The PDK used here is IHP SG13G2 with a modified .lib file: the timing, capacitance and power values were changed, while the .lef, .gds and wire RC files are unchanged. All results below are for the modified .lib, and differ from what the original PDK gives.

File: config.mk
export PLATFORM = ihp-sg13g2
export DESIGN_NAME = bcd2421_count_ctrl
export DESIGN_NICKNAME = d
export VERILOG_FILES = /design/src/rtl/bcd2421_pkg.sv /design/src/rtl/bcd2421_digit.sv /design/src/rtl/bcd2421_count_ctrl.sv
export SDC_FILE = /design/constraint.sdc
export NUM_CORES = 1
export LEC_CHECK = 0
export ABC_AREA = 0
export CAP_MARGIN = 20
export CORE_AREA = 30 30 127 130
export DETAILED_ROUTE_END_ITERATION = 12
export DIE_AREA = 0 0 157 160
export DONT_BUFFER_PORTS = 1
export GPL_ROUTABILITY_DRIVEN = 0
export LIB_FILES = /design/modified/sg13g2_stdcell_typ_1p20V_25C.lib
export RECOVER_POWER = 100
export SETUP_SLACK_MARGIN = 0.5
export SLEW_MARGIN = 40
export SYNTH_ARGS = -nofsm -noshare
export SYNTH_HDL_FRONTEND = slang
export SYNTH_HIERARCHICAL = 1
export SYNTH_SLANG_ARGS = --single-unit
File: constraint.sdc
create_clock -name clk -period 1.7 [get_ports clk]
set_clock_uncertainty 0.05 [all_clocks]
set_input_delay 0.17 -clock clk [delete_from_list [all_inputs] [get_ports clk]]
set_output_delay 0.17 -clock clk [all_outputs]
set_load 0.03 [all_outputs]
File: src/rtl/bcd2421_pkg.sv
// Shared encodings and 2421 digit helpers for the cascaded decade counter.
package bcd2421_pkg;

   typedef enum logic [1:0] {
      OP_CLEAR = 2'b00,
      OP_START = 2'b01,
      OP_STOP  = 2'b10,
      OP_LOAD  = 2'b11
   } op_e;

   typedef enum logic [1:0] {
      S_IDLE = 2'd0,
      S_RUN  = 2'd1,
      S_DONE = 2'd2
   } state_e;

   localparam logic [3:0] D0 = 4'b0000;
   localparam logic [3:0] D1 = 4'b0001;
   localparam logic [3:0] D2 = 4'b0010;
   localparam logic [3:0] D3 = 4'b0011;
   localparam logic [3:0] D4 = 4'b0100;
   localparam logic [3:0] D5 = 4'b1011;
   localparam logic [3:0] D6 = 4'b1100;
   localparam logic [3:0] D7 = 4'b1101;
   localparam logic [3:0] D8 = 4'b1110;
   localparam logic [3:0] D9 = 4'b1111;

   // Illegal inputs fall back to zero so a corrupted digit self-heals.
   function automatic logic [3:0] next_2421(input logic [3:0] d);
      logic [3:0] n;
      case (d)
         D0:      n = D1;
         D1:      n = D2;
         D2:      n = D3;
         D3:      n = D4;
         D4:      n = D5;
         D5:      n = D6;
         D6:      n = D7;
         D7:      n = D8;
         D8:      n = D9;
         default: n = D0;
      endcase
      return n;
   endfunction

   function automatic logic is_2421(input logic [3:0] d);
      logic ok;
      case (d)
         D0, D1, D2, D3, D4, D5, D6, D7, D8, D9: ok = 1'b1;
         default:                                 ok = 1'b0;
      endcase
      return ok;
   endfunction

endpackage

File: src/rtl/bcd2421_digit.sv
// One 2421 decade digit: sync clear, step on enable, carry when stepping past 9.
module bcd2421_digit
   import bcd2421_pkg::*;
(
   input  logic       clk,
   input  logic       rst,
   input  logic       clr,
   input  logic       en,
   output logic [3:0] q,
   output logic       carry_out
);

   always_ff @(posedge clk) begin
      if (!rst || clr) q <= D0;
      else if (en)     q <= next_2421(q);
   end

   assign carry_out = en & (q == D9);

endmodule

File: src/rtl/bcd2421_count_ctrl.sv
// Command-driven sequencer for an NDIG-digit 2421 counter with prescaled
// stepping and target compare.
module bcd2421_count_ctrl
   import bcd2421_pkg::*;
#(
   parameter int NDIG     = 2,
   parameter int TICK_DIV = 1
) (
   input  logic              clk,
   input  logic              rst,
   input  logic              cmd_valid,
   output logic              cmd_ready,
   input  logic [1:0]        cmd_op,
   input  logic [4*NDIG-1:0] cmd_data,
   output logic [4*NDIG-1:0] count,
   output logic              running,
   output logic              done,
   output logic              err
);

   localparam int W  = 4 * NDIG;
   localparam int PW = (TICK_DIV > 1) ? $clog2(TICK_DIV) : 1;

   state_e          state, state_nx;
   logic [PW-1:0]   presc, presc_nx;
   logic [W-1:0]    target, target_nx;
   logic            err_q, err_nx;
   logic            done_q, done_nx;
   logic            clr_cnt, legal;
   logic [NDIG:0]   en_c;
   logic [W-1:0]    nxt_cnt;
   op_e             op;
   logic            acc, tick, inc, hit;

   assign op        = op_e'(cmd_op);
   assign cmd_ready = ~done_q;
   assign acc       = cmd_valid & cmd_ready;
   assign tick      = (presc == PW'(TICK_DIV - 1));
   // An accepted command swallows the tick that would land on the same edge.
   assign inc       = (state == S_RUN) & tick & ~acc;
   assign en_c[0]   = inc;

   generate
      for (genvar i = 0; i < NDIG; i++) begin : g_dig
         bcd2421_digit u_dig (
            .clk       (clk),
            .rst       (rst),
            .clr       (clr_cnt),
            .en        (en_c[i]),
            .q         (count[4*i +: 4]),
            .carry_out (en_c[i+1])
         );
         assign nxt_cnt[4*i +: 4] = en_c[i] ? next_2421(count[4*i +: 4])
                                            : count[4*i +: 4];
      end
   endgenerate

   // Compare only the freshly incremented value, so a held match never fires.
   assign hit = inc & (nxt_cnt == target);

   always_comb begin
      legal = 1'b1;
      for (int i = 0; i < NDIG; i++)
         legal = legal & is_2421(cmd_data[4*i +: 4]);
   end

   always_comb begin
      state_nx  = state;
      presc_nx  = presc;
      target_nx = target;
      err_nx    = err_q;
      done_nx   = hit;
      clr_cnt   = 1'b0;
      if (state == S_RUN)
         presc_nx = tick ? '0 : presc + PW'(1);
      if (hit)
         state_nx = S_DONE;
      if (acc) begin
         case (op)
            OP_CLEAR: begin
               clr_cnt  = 1'b1;
               err_nx   = 1'b0;
               presc_nx = '0;
               state_nx = S_IDLE;
            end
            OP_START: begin
               if (state != S_RUN) begin
                  state_nx = S_RUN;
                  presc_nx = '0;
                  clr_cnt  = (state == S_DONE);
               end
            end
            OP_STOP: begin
               if (state == S_RUN) begin
                  state_nx = S_IDLE;
                  presc_nx = '0;
               end
            end
            default: begin
               if (legal) target_nx = cmd_data;
               else       err_nx    = 1'b1;
            end
         endcase
      end
   end

   always_ff @(posedge clk) begin
      if (!rst) begin
         state  <= S_IDLE;
         presc  <= '0;
         target <= '1;
         err_q  <= 1'b0;
         done_q <= 1'b0;
      end else begin
         state  <= state_nx;
         presc  <= presc_nx;
         target <= target_nx;
         err_q  <= err_nx;
         done_q <= done_nx;
      end
   end

   assign running = (state == S_RUN);
   assign done    = done_q;
   assign err     = err_q;

endmodule

File: ihp-sg13g2_excerpts/config.mk
# Excerpt of ihp-sg13g2/config.mk
# The design's config.mk overrides what is set with ?=.
export DONT_USE_CELLS += \
sg13g2_lgcp_1 \
sg13g2_sighold \
sg13g2_slgcp_1 \
sg13g2_dfrbp_2
export IO_PLACER_V ?= Metal2
export IO_PLACER_H ?= Metal3
export CORE_MARGIN ?= 17.5
export PLACE_DENSITY ?= 0.65
export MIN_ROUTING_LAYER    ?= Metal2
export MAX_ROUTING_LAYER    ?= Metal5
File: ihp-sg13g2_excerpts/tech.lef
# Excerpt of ihp-sg13g2/lef/sg13g2_tech.lef
LAYER Metal1
  TYPE ROUTING ;
  DIRECTION HORIZONTAL ;
  PITCH 0.42 ;
  WIDTH 0.16 ;
END Metal1
LAYER Metal2
  TYPE ROUTING ;
  DIRECTION VERTICAL ;
  PITCH 0.48 ;
  WIDTH 0.20 ;
END Metal2
LAYER Metal3
  TYPE ROUTING ;
  DIRECTION HORIZONTAL ;
  PITCH 0.42 ;
  WIDTH 0.20 ;
END Metal3
LAYER Metal4
  TYPE ROUTING ;
  DIRECTION VERTICAL ;
  PITCH 0.48 ;
  WIDTH 0.20 ;
END Metal4
LAYER Metal5
  TYPE ROUTING ;
  DIRECTION HORIZONTAL ;
  PITCH 0.42 ;
  WIDTH 0.20 ;
END Metal5
# Excerpt of ihp-sg13g2/lef/sg13g2_stdcell.lef
SITE CoreSite
  CLASS CORE ;
  SIZE 0.48 BY 3.78 ;
END CoreSite
File: ihp-sg13g2_excerpts/setRC.tcl
# Excerpt of ihp-sg13g2/setRC.tcl
# kohm/um and pF/um, for estimates until the routed wires are extracted.
set_layer_rc -layer Metal2 -resistance 2.53519E-03 -capacitance 1.69121E-04
set_layer_rc -layer Metal3 -resistance 1.54329E-03 -capacitance 1.82832E-04
set_layer_rc -layer Metal4 -resistance 6.31424E-04 -capacitance 1.66454E-04
set_layer_rc -layer Metal5 -resistance 6.84051E-04 -capacitance 8.57431E-05
set_wire_rc -signal -resistance 2.07259E-03 -capacitance 1.73072E-04
set_wire_rc -clock -resistance 2.48603E-03 -capacitance 1.44812E-04
File: ihp-sg13g2_excerpts/modified/cells.lib
/* Modified .lib (not the original IHP SG13G2 values) */
/* Excerpt of the modified library that the flow read. It holds, for a selection of cell families,
   the type with the most total area after synthesis of the first run. Some cells of the worst setup
   path after synthesis of the first run are included. Some of that path's arcs have their delay
   table, with only the index points near the path's slews and loads. Of an arc's conditions, only
   those that set its delay on the path are kept. The other tables are samples, cut to their first
   index points. Everything else is left out. */
/* /design/modified/sg13g2_stdcell_typ_1p20V_25C.lib (modified) */
library (sg13g2_stdcell_typ_1p20V_25C) {
  delay_model : table_lookup;
  capacitive_load_unit (1,pf);
  leakage_power_unit : "1pW";
  time_unit : "1ns";
  voltage_unit : "1V";
  nom_voltage : 1.2;
  power_lut_template (POWER_7x7ds1) {
    variable_1 : input_transition_time;
    variable_2 : total_output_net_capacitance;
  }
  lu_table_template (TIMING_DELAY_7x7ds1) {
    variable_1 : input_net_transition;
    variable_2 : total_output_net_capacitance;
  }
  power_lut_template (passive_POWER_7x1ds1) {
    variable_1 : input_transition_time;
  }
  cell (sg13g2_a21oi_1) {
    area : 9.072;
    cell_leakage_power : 187.742;
    pin (Y) {
      direction : "output";
      function : "!((A1*A2)+B1)";
      internal_power () {
        related_pin : "B1";
        rise_power (POWER_7x7ds1) {
          index_1 ("0.0186, 0.0966");
          index_2 ("0.001, 0.0234");
          values ( \
            "0.00216068, 0.00259179", \
            "0.00210341, 0.00235201" \
          );
        }
      }
    }
    pin (A1) {
      direction : "input";
      capacitance : 0.00262211;
    }
    pin (A2) {
      direction : "input";
      capacitance : 0.00265306;
    }
    pin (B1) {
      direction : "input";
      capacitance : 0.00250411;
    }
  }
  cell (sg13g2_a221oi_1) {
    area : 14.5152;
    pin (Y) {
      direction : "output";
      function : "!((A1*A2)+(B1*B2)+C1)";
      timing () {
        related_pin : "C1";
        timing_sense : negative_unate;
        timing_type : combinational;
        when : "(!A1 * !A2 * B1 * !B2)";
        cell_fall (TIMING_DELAY_7x7ds1) {
          index_1 ("0.0186, 0.0966");
          index_2 ("0.001, 0.0234");
          values ( \
            "0.0173646, 0.0528948", \
            "0.0346699, 0.085037" \
          );
        }
      }
    }
    pin (A1) {
      direction : "input";
      capacitance : 0.0025809;
    }
    pin (A2) {
      direction : "input";
      capacitance : 0.00261215;
    }
    pin (B1) {
      direction : "input";
      capacitance : 0.00254434;
    }
    pin (B2) {
      direction : "input";
      capacitance : 0.00262791;
    }
    pin (C1) {
      direction : "input";
      capacitance : 0.00248463;
    }
  }
  cell (sg13g2_and2_1) {
    area : 9.072;
    pin (X) {
      direction : "output";
      function : "(A*B)";
      timing () {
        related_pin : "B";
        timing_sense : positive_unate;
        timing_type : combinational;
        cell_rise (TIMING_DELAY_7x7ds1) {
          index_1 ("0.0966, 0.174, 0.3294");
          index_2 ("0.001, 0.0234");
          values ( \
            "0.108907, 0.183413", \
            "0.13146, 0.207248", \
            "0.163992, 0.242481" \
          );
        }
      }
    }
    pin (A) {
      direction : "input";
      capacitance : 0.00213575;
    }
    pin (B) {
      direction : "input";
      capacitance : 0.00213034;
    }
  }
  cell (sg13g2_and4_1) {
    area : 14.5152;
    cell_leakage_power : 220.268;
    pin (X) {
      direction : "output";
      function : "(A*B*C*D)";
    }
    pin (A) {
      direction : "input";
      capacitance : 0.00199061;
    }
    pin (B) {
      direction : "input";
      capacitance : 0.00209646;
    }
    pin (C) {
      direction : "input";
      capacitance : 0.0020926;
    }
    pin (D) {
      direction : "input";
      capacitance : 0.00209929;
    }
  }
  cell (sg13g2_buf_4) {
    area : 14.5152;
    cell_leakage_power : 455.428;
    pin (X) {
      direction : "output";
      function : "A";
      timing () {
        related_pin : "A";
        timing_sense : positive_unate;
        timing_type : combinational;
        cell_rise (TIMING_DELAY_7x7ds1) {
          index_1 ("0.0186, 0.0966");
          index_2 ("0.001, 0.0936, 0.156");
          values ( \
            "0.0736972, 0.152331, 0.198114", \
            "0.117064, 0.196928, 0.242473" \
          );
        }
      }
    }
    pin (A) {
      direction : "input";
      capacitance : 0.00366513;
    }
  }
  cell (sg13g2_dfrbpq_1) {
    area : 48.9888;
    cell_leakage_power : 878.088;
    pin (Q) {
      direction : "output";
      function : "IQ";
      timing () {
        related_pin : "CLK";
        timing_sense : non_unate;
        timing_type : rising_edge;
        cell_rise (TIMING_DELAY_7x7ds1) {
          index_1 ("0.0186, 0.0966");
          index_2 ("0.0648, 0.108");
          values ( \
            "0.330007, 0.447158", \
            "0.367153, 0.484382" \
          );
        }
      }
    }
    pin (CLK) {
      direction : "input";
      capacitance : 0.00288047;
      internal_power () {
        rise_power (passive_POWER_7x1ds1) {
          index_1 ("0.0186, 0.0966");
          values ( \
            "0.0150236, 0.0144983" \
          );
        }
      }
    }
    pin (D) {
      direction : "input";
      capacitance : 0.0014764;
    }
    pin (RESET_B) {
      direction : "input";
      capacitance : 0.00529013;
    }
    ff (IQ,IQN) {
      clear : "RESET_B'";
      clocked_on : "CLK";
      next_state : "D";
    }
  }
  cell (sg13g2_inv_1) {
    area : 5.4432;
    cell_leakage_power : 100.175;
    pin (Y) {
      direction : "output";
      function : "!(A)";
      timing () {
        related_pin : "A";
        timing_sense : negative_unate;
        timing_type : combinational;
        cell_rise (TIMING_DELAY_7x7ds1) {
          index_1 ("0.0186, 0.0966, 0.174");
          index_2 ("0.001, 0.0234");
          values ( \
            "0.0160405, 0.0662196", \
            "0.0310701, 0.0993556", \
            "0.0385783, 0.125603" \
          );
        }
      }
    }
    pin (A) {
      direction : "input";
      capacitance : 0.00329757;
    }
  }
  cell (sg13g2_mux2_1) {
    area : 18.144;
    cell_leakage_power : 266.046;
    pin (X) {
      direction : "output";
      function : "(!S*A0)+(S*A1)";
      timing () {
        related_pin : "A0";
        timing_sense : positive_unate;
        timing_type : combinational;
        cell_rise (TIMING_DELAY_7x7ds1) {
          index_1 ("0.0186, 0.0966, 0.174");
          index_2 ("0.001, 0.0234, 0.039");
          values ( \
            "0.0878716, 0.166418, 0.21579", \
            "0.127371, 0.206288, 0.255768", \
            "0.154251, 0.234161, 0.283799" \
          );
        }
      }
    }
    pin (A0) {
      direction : "input";
      capacitance : 0.00230786;
    }
    pin (A1) {
      direction : "input";
      capacitance : 0.00239423;
    }
    pin (S) {
      direction : "input";
      capacitance : 0.00419176;
    }
  }
  cell (sg13g2_nand2b_1) {
    area : 9.072;
    cell_leakage_power : 200.644;
    pin (Y) {
      direction : "output";
      function : "!(!A_N*B)";
    }
    pin (A_N) {
      direction : "input";
      capacitance : 0.0019507;
    }
    pin (B) {
      direction : "input";
      capacitance : 0.00263207;
    }
  }
  cell (sg13g2_nand4_1) {
    area : 10.8864;
    pin (Y) {
      direction : "output";
      function : "!(A*B*C*D)";
      timing () {
        related_pin : "A";
        timing_sense : negative_unate;
        timing_type : combinational;
        cell_fall (TIMING_DELAY_7x7ds1) {
          index_1 ("0.0186, 0.0966, 0.174");
          index_2 ("0.001, 0.0234");
          values ( \
            "0.0519994, 0.214951", \
            "0.0757883, 0.245246", \
            "0.0925497, 0.275498" \
          );
        }
      }
    }
    pin (A) {
      direction : "input";
      capacitance : 0.0024978;
    }
    pin (B) {
      direction : "input";
      capacitance : 0.002619;
    }
    pin (C) {
      direction : "input";
      capacitance : 0.00263529;
    }
    pin (D) {
      direction : "input";
      capacitance : 0.00260943;
    }
  }
  cell (sg13g2_nor2b_1) {
    area : 9.072;
    cell_leakage_power : 141.981;
    pin (Y) {
      direction : "output";
      function : "!(A+!B_N)";
      timing () {
        related_pin : "B_N";
        timing_sense : positive_unate;
        timing_type : combinational;
        cell_rise (TIMING_DELAY_7x7ds1) {
          index_1 ("0.0966, 0.174");
          index_2 ("0.001, 0.0234");
          values ( \
            "0.0664203, 0.149301", \
            "0.0800031, 0.162997" \
          );
        }
      }
      internal_power () {
        related_pin : "B_N";
        rise_power (POWER_7x7ds1) {
          index_1 ("0.0186, 0.0966");
          index_2 ("0.001, 0.0234");
          values ( \
            "0.00371096, 0.00385322", \
            "0.00362623, 0.00380831" \
          );
        }
      }
    }
    pin (A) {
      direction : "input";
      capacitance : 0.00342047;
    }
    pin (B_N) {
      direction : "input";
      capacitance : 0.00265114;
    }
  }
  cell (sg13g2_o21ai_1) {
    area : 9.072;
    cell_leakage_power : 187.427;
    pin (Y) {
      direction : "output";
      function : "!((A1+A2)*B1)";
      timing () {
        related_pin : "A1";
        timing_sense : negative_unate;
        timing_type : combinational;
        cell_rise (TIMING_DELAY_7x7ds1) {
          index_1 ("0.0186, 0.0966");
          index_2 ("0.001, 0.0234");
          values ( \
            "0.0574837, 0.192319", \
            "0.0819995, 0.220188" \
          );
        }
      }
    }
    pin (A1) {
      direction : "input";
      capacitance : 0.00364127;
    }
    pin (A2) {
      direction : "input";
      capacitance : 0.00360785;
    }
    pin (B1) {
      direction : "input";
      capacitance : 0.0034664;
    }
  }
  cell (sg13g2_or3_1) {
    area : 12.7008;
    cell_leakage_power : 210.927;
    pin (X) {
      direction : "output";
      function : "(A+B+C)";
    }
    pin (A) {
      direction : "input";
      capacitance : 0.00272394;
    }
    pin (B) {
      direction : "input";
      capacitance : 0.00265401;
    }
    pin (C) {
      direction : "input";
      capacitance : 0.00252323;
    }
  }
  cell (sg13g2_or4_1) {
    area : 14.5152;
    pin (X) {
      direction : "output";
      function : "(A+B+C+D)";
      timing () {
        related_pin : "D";
        timing_sense : positive_unate;
        timing_type : combinational;
        cell_fall (TIMING_DELAY_7x7ds1) {
          index_1 ("0.0186, 0.0966");
          index_2 ("0.001, 0.0234");
          values ( \
            "0.0985019, 0.159207", \
            "0.116603, 0.177556" \
          );
        }
      }
    }
    pin (A) {
      direction : "input";
      capacitance : 0.00271724;
    }
    pin (B) {
      direction : "input";
      capacitance : 0.00262201;
    }
    pin (C) {
      direction : "input";
      capacitance : 0.00258761;
    }
    pin (D) {
      direction : "input";
      capacitance : 0.0025014;
    }
  }
  cell (sg13g2_tiehi) {
    area : 7.2576;
    cell_leakage_power : 63.292;
    pin (L_HI) {
      direction : "output";
      function : "1";
    }
  }
  cell (sg13g2_xnor2_1) {
    area : 14.5152;
    cell_leakage_power : 449.912;
    pin (Y) {
      direction : "output";
      function : "!(A^B)";
    }
    pin (A) {
      direction : "input";
      capacitance : 0.00489096;
    }
    pin (B) {
      direction : "input";
      capacitance : 0.00442683;
    }
  }
  cell (sg13g2_xor2_1) {
    area : 14.5152;
    pin (X) {
      direction : "output";
      function : "(A^B)";
      timing () {
        related_pin : "B";
        timing_sense : non_unate;
        timing_type : combinational;
        cell_rise (TIMING_DELAY_7x7ds1) {
          index_1 ("0.0186, 0.0966");
          index_2 ("0.001, 0.0234, 0.039");
          values ( \
            "0.041315, 0.150156, 0.224104", \
            "0.0629007, 0.176544, 0.250858" \
          );
        }
      }
    }
    pin (A) {
      direction : "input";
      capacitance : 0.00499838;
    }
    pin (B) {
      direction : "input";
      capacitance : 0.00446798;
    }
  }
}
# results with the modified .lib
Use of the excerpt's cells after synthesis of the first run
{ "synth_cell_usage": {"columns": ["cell_type", "n", "area_um2"], "rows": [
  ["dfrbpq_1", 21, 1028.8],
  ["a21oi_1", 19, 172.4],
  ["nor2b_1", 19, 172.4],
  ["o21ai_1", 19, 172.4],
  ["xnor2_1", 8, 116.1],
  ["inv_1", 18, 98.0],
  ["nand2b_1", 9, 81.6],
  ["and4_1", 4, 58.1],
  ["and2_1", 6, 54.4],
  ["mux2_1", 2, 36.3],
  ["nand4_1", 3, 32.7],
  ["a221oi_1", 2, 29.0],
  ["xor2_1", 2, 29.0],
  ["or3_1", 2, 25.4],
  ["tiehi", 3, 21.8],
  ["buf_4", 1, 14.5],
  ["or4_1", 1, 14.5],
  ["types not in the excerpt (16)", 60, 573.2],
  ["total", 199, 2730.5]
]} }

Worst setup path after synthesis of the first run, arc by arc
OpenSTA, ideal clock, no wires.
{ "synth_launch": {"path_kind": "reg2reg", "launch_clk_at_ns": 0.0000} }
{ "synth_arcs": {"columns": ["cell_type", "arc", "edges", "input_transition_ns", "fanout", "load_cap_pF", "cell_delay_ns", "t_out_ns"], "rows": [
  ["dfrbpq_1", "CLK -> Q", "rise -> rise", 0.0000, 14, 0.0719, 0.3404, 0.3404],
  ["and2_1", "B -> X", "rise -> rise", 0.2916, 2, 0.0049, 0.1696, 0.5100],
  ["and4_1", "D -> X", "rise -> rise", 0.0453, 11, 0.0314, 0.2734, 0.7834],
  ["nor2b_1", "B_N -> Y", "rise -> rise", 0.1599, 3, 0.0073, 0.1009, 0.8843],
  ["and4_1", "D -> X", "rise -> rise", 0.0662, 1, 0.0026, 0.1738, 1.0581],
  ["a221oi_1", "C1 -> Y", "rise -> fall", 0.0452, 1, 0.0044, 0.0294, 1.0876],
  ["xor2_1", "B -> X", "fall -> rise", 0.0707, 2, 0.0047, 0.0741, 1.1616],
  ["nand4_1", "A -> Y", "rise -> fall", 0.0560, 1, 0.0024, 0.0737, 1.2353],
  ["or4_1", "D -> X", "fall -> fall", 0.0644, 2, 0.0055, 0.1213, 1.3566],
  ["and3_1", "C -> X", "fall -> fall", 0.0350, 1, 0.0015, 0.0840, 1.4406]
]} }
{ "synth_path_end": {"arrival_ns": 1.4406, "required_ns": 1.5342, "setup_slack_ns": 0.0936} }

# results with the modified .lib
==> flow_metrics.env, run 1 <==
export IMPL_status="complete, no violations"
export IMPL_r2r_slack_ps=180
export IMPL_layout_drive_gt1_share_pct=9.68
export IMPL_cp_end_kind="register"
export IMPL_worstMarginPinSlew_ps=286
export IMPL_hold_end="state[1]$_SDFF_PN0_"
export IMPL_syn_area_mm2=0.00272
export IMPL_wl_metal4_um=56
export IMPL_core_mm2=0.00948
export IMPL_ir_worst_vdd_mv=2.07
export IMPL_rsz0062_at_grt="yes"
export IMPL_slew_violations=0
export IMPL_fin_cells=248
export IMPL_grt_pass1_wl_um=8470
export IMPL_routed_wl_um=5400
export IMPL_hp_class="in -> reg"
export IMPL_num_vias=1392
export IMPL_fin_ws_ps=177
export IMPL_p_per_area_mw_per_mm2=368
export IMPL_final_hold_viol_count=0
export IMPL_antenna_found_initial=0
export IMPL_dieArea_mm2=0.0251
export IMPL_fmax_mhz=657
export IMPL_nWellTaps=0
export IMPL_top_layer_used="Metal4"
export IMPL_syn_inst=198
export IMPL_totalPowerFinal_mw=1.17
export IMPL_r2r_cells=11
export IMPL_vias_per_cell=5.61
export IMPL_tritoncts="built"
export IMPL_fin_util_pct=33.6
export IMPL_num_antenna_cells=0
export IMPL_die_y_um=160
export IMPL_grt_max_degree=9
export IMPL_r2r_start="done$_SDFF_PN0_"
export IMPL_initial_core_util_pct=28.6
export IMPL_cts_root_buf="buf_4"
export IMPL_post_route_period_util_pct=89.6
export IMPL_wl_per_cell_um=21.8
export IMPL_place_area_mm2=0.00293
export IMPL_slew_headroom_pct=88.6
export IMPL_setup_viol=0
export IMPL_crit_start="done$_SDFF_PN0_"
export IMPL_cp_max_fo=4
export IMPL_drv_cap=0
export IMPL_hpwl_um=4220
export IMPL_drtPass1Iterations=4
export IMPL_area_delta_synth_final_pct=17.4
export IMPL_cts_sinks=21
export IMPL_cts_buffer_depth=2
export IMPL_timing_rr_end="done$_SDFF_PN0_"
export IMPL_h_tree_depth=2
export IMPL_postRouteAntennaNets=0
export IMPL_crit_arrival_ps=1550
export IMPL_die_x_um=157
export IMPL_setup_tns_ps=0
export IMPL_whs_path_depth=2
export IMPL_metal3_length_um=2830
export IMPL_final_nets=260
export IMPL_required_ps=1730
export IMPL_row_count=26
export IMPL_grt_overflow=0
export IMPL_final_min_clock_period_ps=1520
export IMPL_yosysWarnings=5
export IMPL_clk_latency_ps=200
export IMPL_drv_fanout=0
export IMPL_io_buffers=0
export IMPL_io_pins=25
export IMPL_critPathLaunchType="register"
export IMPL_drc=0
export IMPL_crit_type="reg -> reg"
export IMPL_drt_iter0_markers=89
export IMPL_place_inst=227
export IMPL_place_ws_ps=138
export IMPL_hp_start="rst"
export IMPL_grt_usage_pct=2.99
export IMPL_final_area_mm2=0.00319
export IMPL_first_global_vias=1397
export IMPL_leakagePower_nw=451
export IMPL_syn_avg_cell_area_um2=13.7
export IMPL_metal2_length_um=2510
export IMPL_cts_buffers_inserted=5
export IMPL_clkTransAtPathRegs_ps=50
export IMPL_holdWs_ps=9.06
## state kept, by name (all words and copies together) (netlist names)
signal	count
g_dig.u_dig/q	8
target	8
state	2
done	1
err	1
presc	1
## power breakdown
group          total (mW)  internal [mW]  switching, mW
Combinational      0.0613         0.0256         0.0357
Clock               0.213         0.0908          0.122
Sequential          0.898          0.890        0.00795
Total                1.17           1.01          0.165
## placed cells by master (no fill, tap or decap), drive strengths merged
cell and instances:
a22oi 5, xor2 2, and4 3, and2 6, mux2 3, nand3b 4
nor2b 19, and3 1, nor2 14, nand3 4, buf 29, or3 3
or4 1, nand2b 10, dfrbpq 21, a21oi 19, xnor2 8, nor3 6
dlygate4sd3 3, tiehi 21, o21ai 19, nand4 3, inv 22, nand2 13
a221oi 2, a21o 3, nor4 4
## routing by layer
metal   up-vias  GRT usage (%)
Metal1      771              -
Metal2      605           6.31
Metal3       16           5.66
Metal4        0              0
Metal5        -              0
## how the worst max path moves through the flow
stage                                endpoint  slack (ps)
after floorplan           state[0]$_SDFF_PN0_         220
after global placement    state[0]$_SDFF_PN0_         180
after detailed placement      done$_SDFF_PN0_         140
after CTS                     done$_SDFF_PN0_         240
after global routing      state[1]$_SDFF_PN0_          80
final                         done$_SDFF_PN0_         180
## what timing repair did
item	in CTS	in global routing
endpoints found under the hold margin	9	0
gates cloned	0	0
gates resized for setup	12	2
hold buffers	3	0
setup buffers	10	0
pin swaps	11	6
endpoints found under the setup margin	6	7
## layout make-up
| cell class | instances | area, µm² |
|---|---|---|
| tie cells | 21 | 152 |
| multi-input cells | 152 | 1560 |
| inverters | 19 | 114 |
| repair buffers | 27 | 243 |
| clock buffers | 5 | 72.6 |
| clock inverters | 3 | 16.3 |
| fillers | 652 | 6290 |
| flip-flops and latches | 21 | 1030 |
## critical path: stages (launching register included)
cell and delay, ps:
dfrbpq_1 300, nor2b_2 50, or3_2 130, inv_4 20
and4_2 180, nor2b_1 100, and4_1 150, a221oi_1 30
xor2_1 80, and2_1 100, nand4_1 110, nor4_1 100
Note: power is estimated with default switching activity, not from simulation.
==> run 2: changes to the inputs <==
Settings changed: CELL_PAD_IN_SITES_DETAIL_PLACEMENT set to 1, CELL_PAD_IN_SITES_GLOBAL_PLACEMENT set to 1, PLACE_DENSITY_LB_ADDON set to 0.1.
# results with the modified .lib
==> run 2 against run 1 <==
  * Combinational power up 1%
  * Die area unchanged
  * Non-clock buffer count is 2 higher
  * Global-route usage grew 0.42 points
  * Critical endpoint is now state[1]$_SDFF_PN0_
  * Largest power group unchanged
==> flow_metrics.env, run 2 (synthesis gave the netlist of run 1 again) <==
export IMPL_cts_buffers_inserted=5
export IMPL_clkTransAtPathRegs_ps=50
export IMPL_dieArea_mm2=0.0251
export IMPL_slew_headroom_pct=89.0
export IMPL_final_min_clock_period_ps=1530
export IMPL_rsz0062_at_grt="yes"
export IMPL_worstMarginPinSlew_ps=275
export IMPL_cts_sinks=21
export IMPL_top_regs="g_dig.u_dig/q (8), target (8), state (2)"
export IMPL_required_ps=1720
export IMPL_cts_buffer_depth=2
export IMPL_clk_latency_ps=200
export IMPL_cp_max_fo=5
export IMPL_num_antenna_cells=0
export IMPL_setup_viol=0
export IMPL_die_y_um=160
export IMPL_drt_iter0_markers=88
export IMPL_crit_start="state[1]$_SDFF_PN0_"
export IMPL_grt_pass1_wl_um=9500
export IMPL_area_delta_synth_final_pct=18.2
export IMPL_crit_chain="nand2b_2 -> or3_2 -> inv_1 -> and4_2 -> nor2b_1 -> and4_1 -> a221oi_1 -> xor2_1 -> nand4_1 -> or4_1 -> o21ai_1"
export IMPL_die_x_um=157
export IMPL_tritoncts="built"
export IMPL_row_count=26
export IMPL_post_route_period_util_pct=89.8
export IMPL_setup_tns_ps=0
export IMPL_r2r_slack_ps=170
export IMPL_ir_worst_vdd_mv=2.08
export IMPL_fin_util_pct=33.9
export IMPL_h_tree_depth=2
export IMPL_slowest_delay_ps=200
export IMPL_crit_arrival_ps=1550
export IMPL_grt_max_degree=9
export IMPL_layout_drive_gt1_share_pct=8.40
export IMPL_totalPowerFinal_mw=1.18
export IMPL_fmax_mhz=655
export IMPL_critPathLaunchType="register"
export IMPL_vias_per_cell=5.76
export IMPL_drtPass1Iterations=4
export IMPL_postRouteAntennaNets=0
export IMPL_cp_end_kind="register"
export IMPL_layout_commonest_cell="buf_1"
export IMPL_drv_cap=0
export IMPL_drc=0
export IMPL_final_hold_viol_count=0
export IMPL_hp_start="rst"
export IMPL_drv_fanout=0
export IMPL_first_global_vias=1489
export IMPL_hp_class="in -> reg"
export IMPL_io_buffers=0
export IMPL_wl_per_cell_um=25.6
export IMPL_p_per_area_mw_per_mm2=367
export IMPL_routed_wl_um=6400
export IMPL_r2r_cells=11
export IMPL_core_mm2=0.00948
export IMPL_slew_violations=0
export IMPL_grt_usage_pct=3.40
export IMPL_initial_core_util_pct=28.6
export IMPL_antenna_found_initial=0
export IMPL_final_cell_mix="buf_1, inv_1, tiehi"
export IMPL_cts_root_buf="buf_4"
export IMPL_grt_overflow=0
export IMPL_whs_path_depth=2
export IMPL_r2r_start="state[1]$_SDFF_PN0_"
export IMPL_final_nets=262
export IMPL_slowest_stage="and4_2"
export IMPL_crit_type="reg -> reg"
export IMPL_nWellTaps=0
export IMPL_status="complete, no violations"
export IMPL_io_pins=25
export IMPL_num_fill_cells=733
export IMPL_hpwl_um=4950
export IMPL_leakagePower_nw=428
export IMPL_num_vias=1441
-- run 2: cell count changes in the layout (fill, tap and decap cells not counted), sizes merged --
cell / change
buf: +3
dlygate4sd3: -1
-- run 2: metal layers --
layer / track usage (%) / vias up / wire length (µm)
Metal5: 0 / - / 0
Metal4: 0 / 0 / 69
Metal3: 5.92 / 22 / 2900
Metal2: 7.86 / 638 / 3420
Metal1: - / 781 / -
-- run 2: what timing repair did --
| item | 4_1_cts | 5_1_grt |
|---|---|---|
| setup buffers | 7 | 6 |
| pin swaps | 7 | 9 |
| setup endpoints to repair | 7 | 7 |
| resized for setup | 5 | 11 |
| endpoints found under the hold margin | 9 | 0 |
| hold buffers | 2 | 0 |
-- run 2: critical path, delay by kind of cell, from the launching register on --
family / cells / cell delay (ps)
AND/OR/NAND/NOR: 7 / 930
flip-flops: 1 / 180
AO/OA/AOI/OAI: 2 / 130
XOR/XNOR: 1 / 90
buffers and inverters: 1 / 30
-- run 2: area by class of cell --
type	instances	area, µm²	area share (%)
Clock buffer	5	72.6	2.26
Clock inverter	3	16.3	0.509
Inverter	19	109	3.39
Multi-Input combinational cell	152	1540	48.0
Sequential cell	21	1030	32.2
Tie cell	21	152	4.75
Timing Repair Buffer	29	285	8.88
-- run 2: per-stage QoR --
step                      hold slack, ps  instance area [µm²]  cells  worst slack [ps]
after floorplan                      206                 2860    216               222
after global placement               201                 2930    227               176
after detailed placement             202                 2930    227               119
after CTS                           7.50                 3130    244               188
after global routing                5.04                 3210    250              78.0
final                               18.0                 3210    250               173
-- run 2: report_power, final --
part / internal [mW] / total (mW) / switching (mW)
combinational: 0.0243 / 0.0621 / 0.0377
sequential: 0.890 / 0.897 / 0.00699
clock: 0.0910 / 0.218 / 0.127
-- run 2: final timing paths --
check,to
hold / removal,err$_SDFFE_PN0P_
setup / recovery,state[1]$_SDFF_PN0_
setup reg to reg,state[1]$_SDFF_PN0_
hold reg to reg,target[1]$_SDFFE_PN1P_
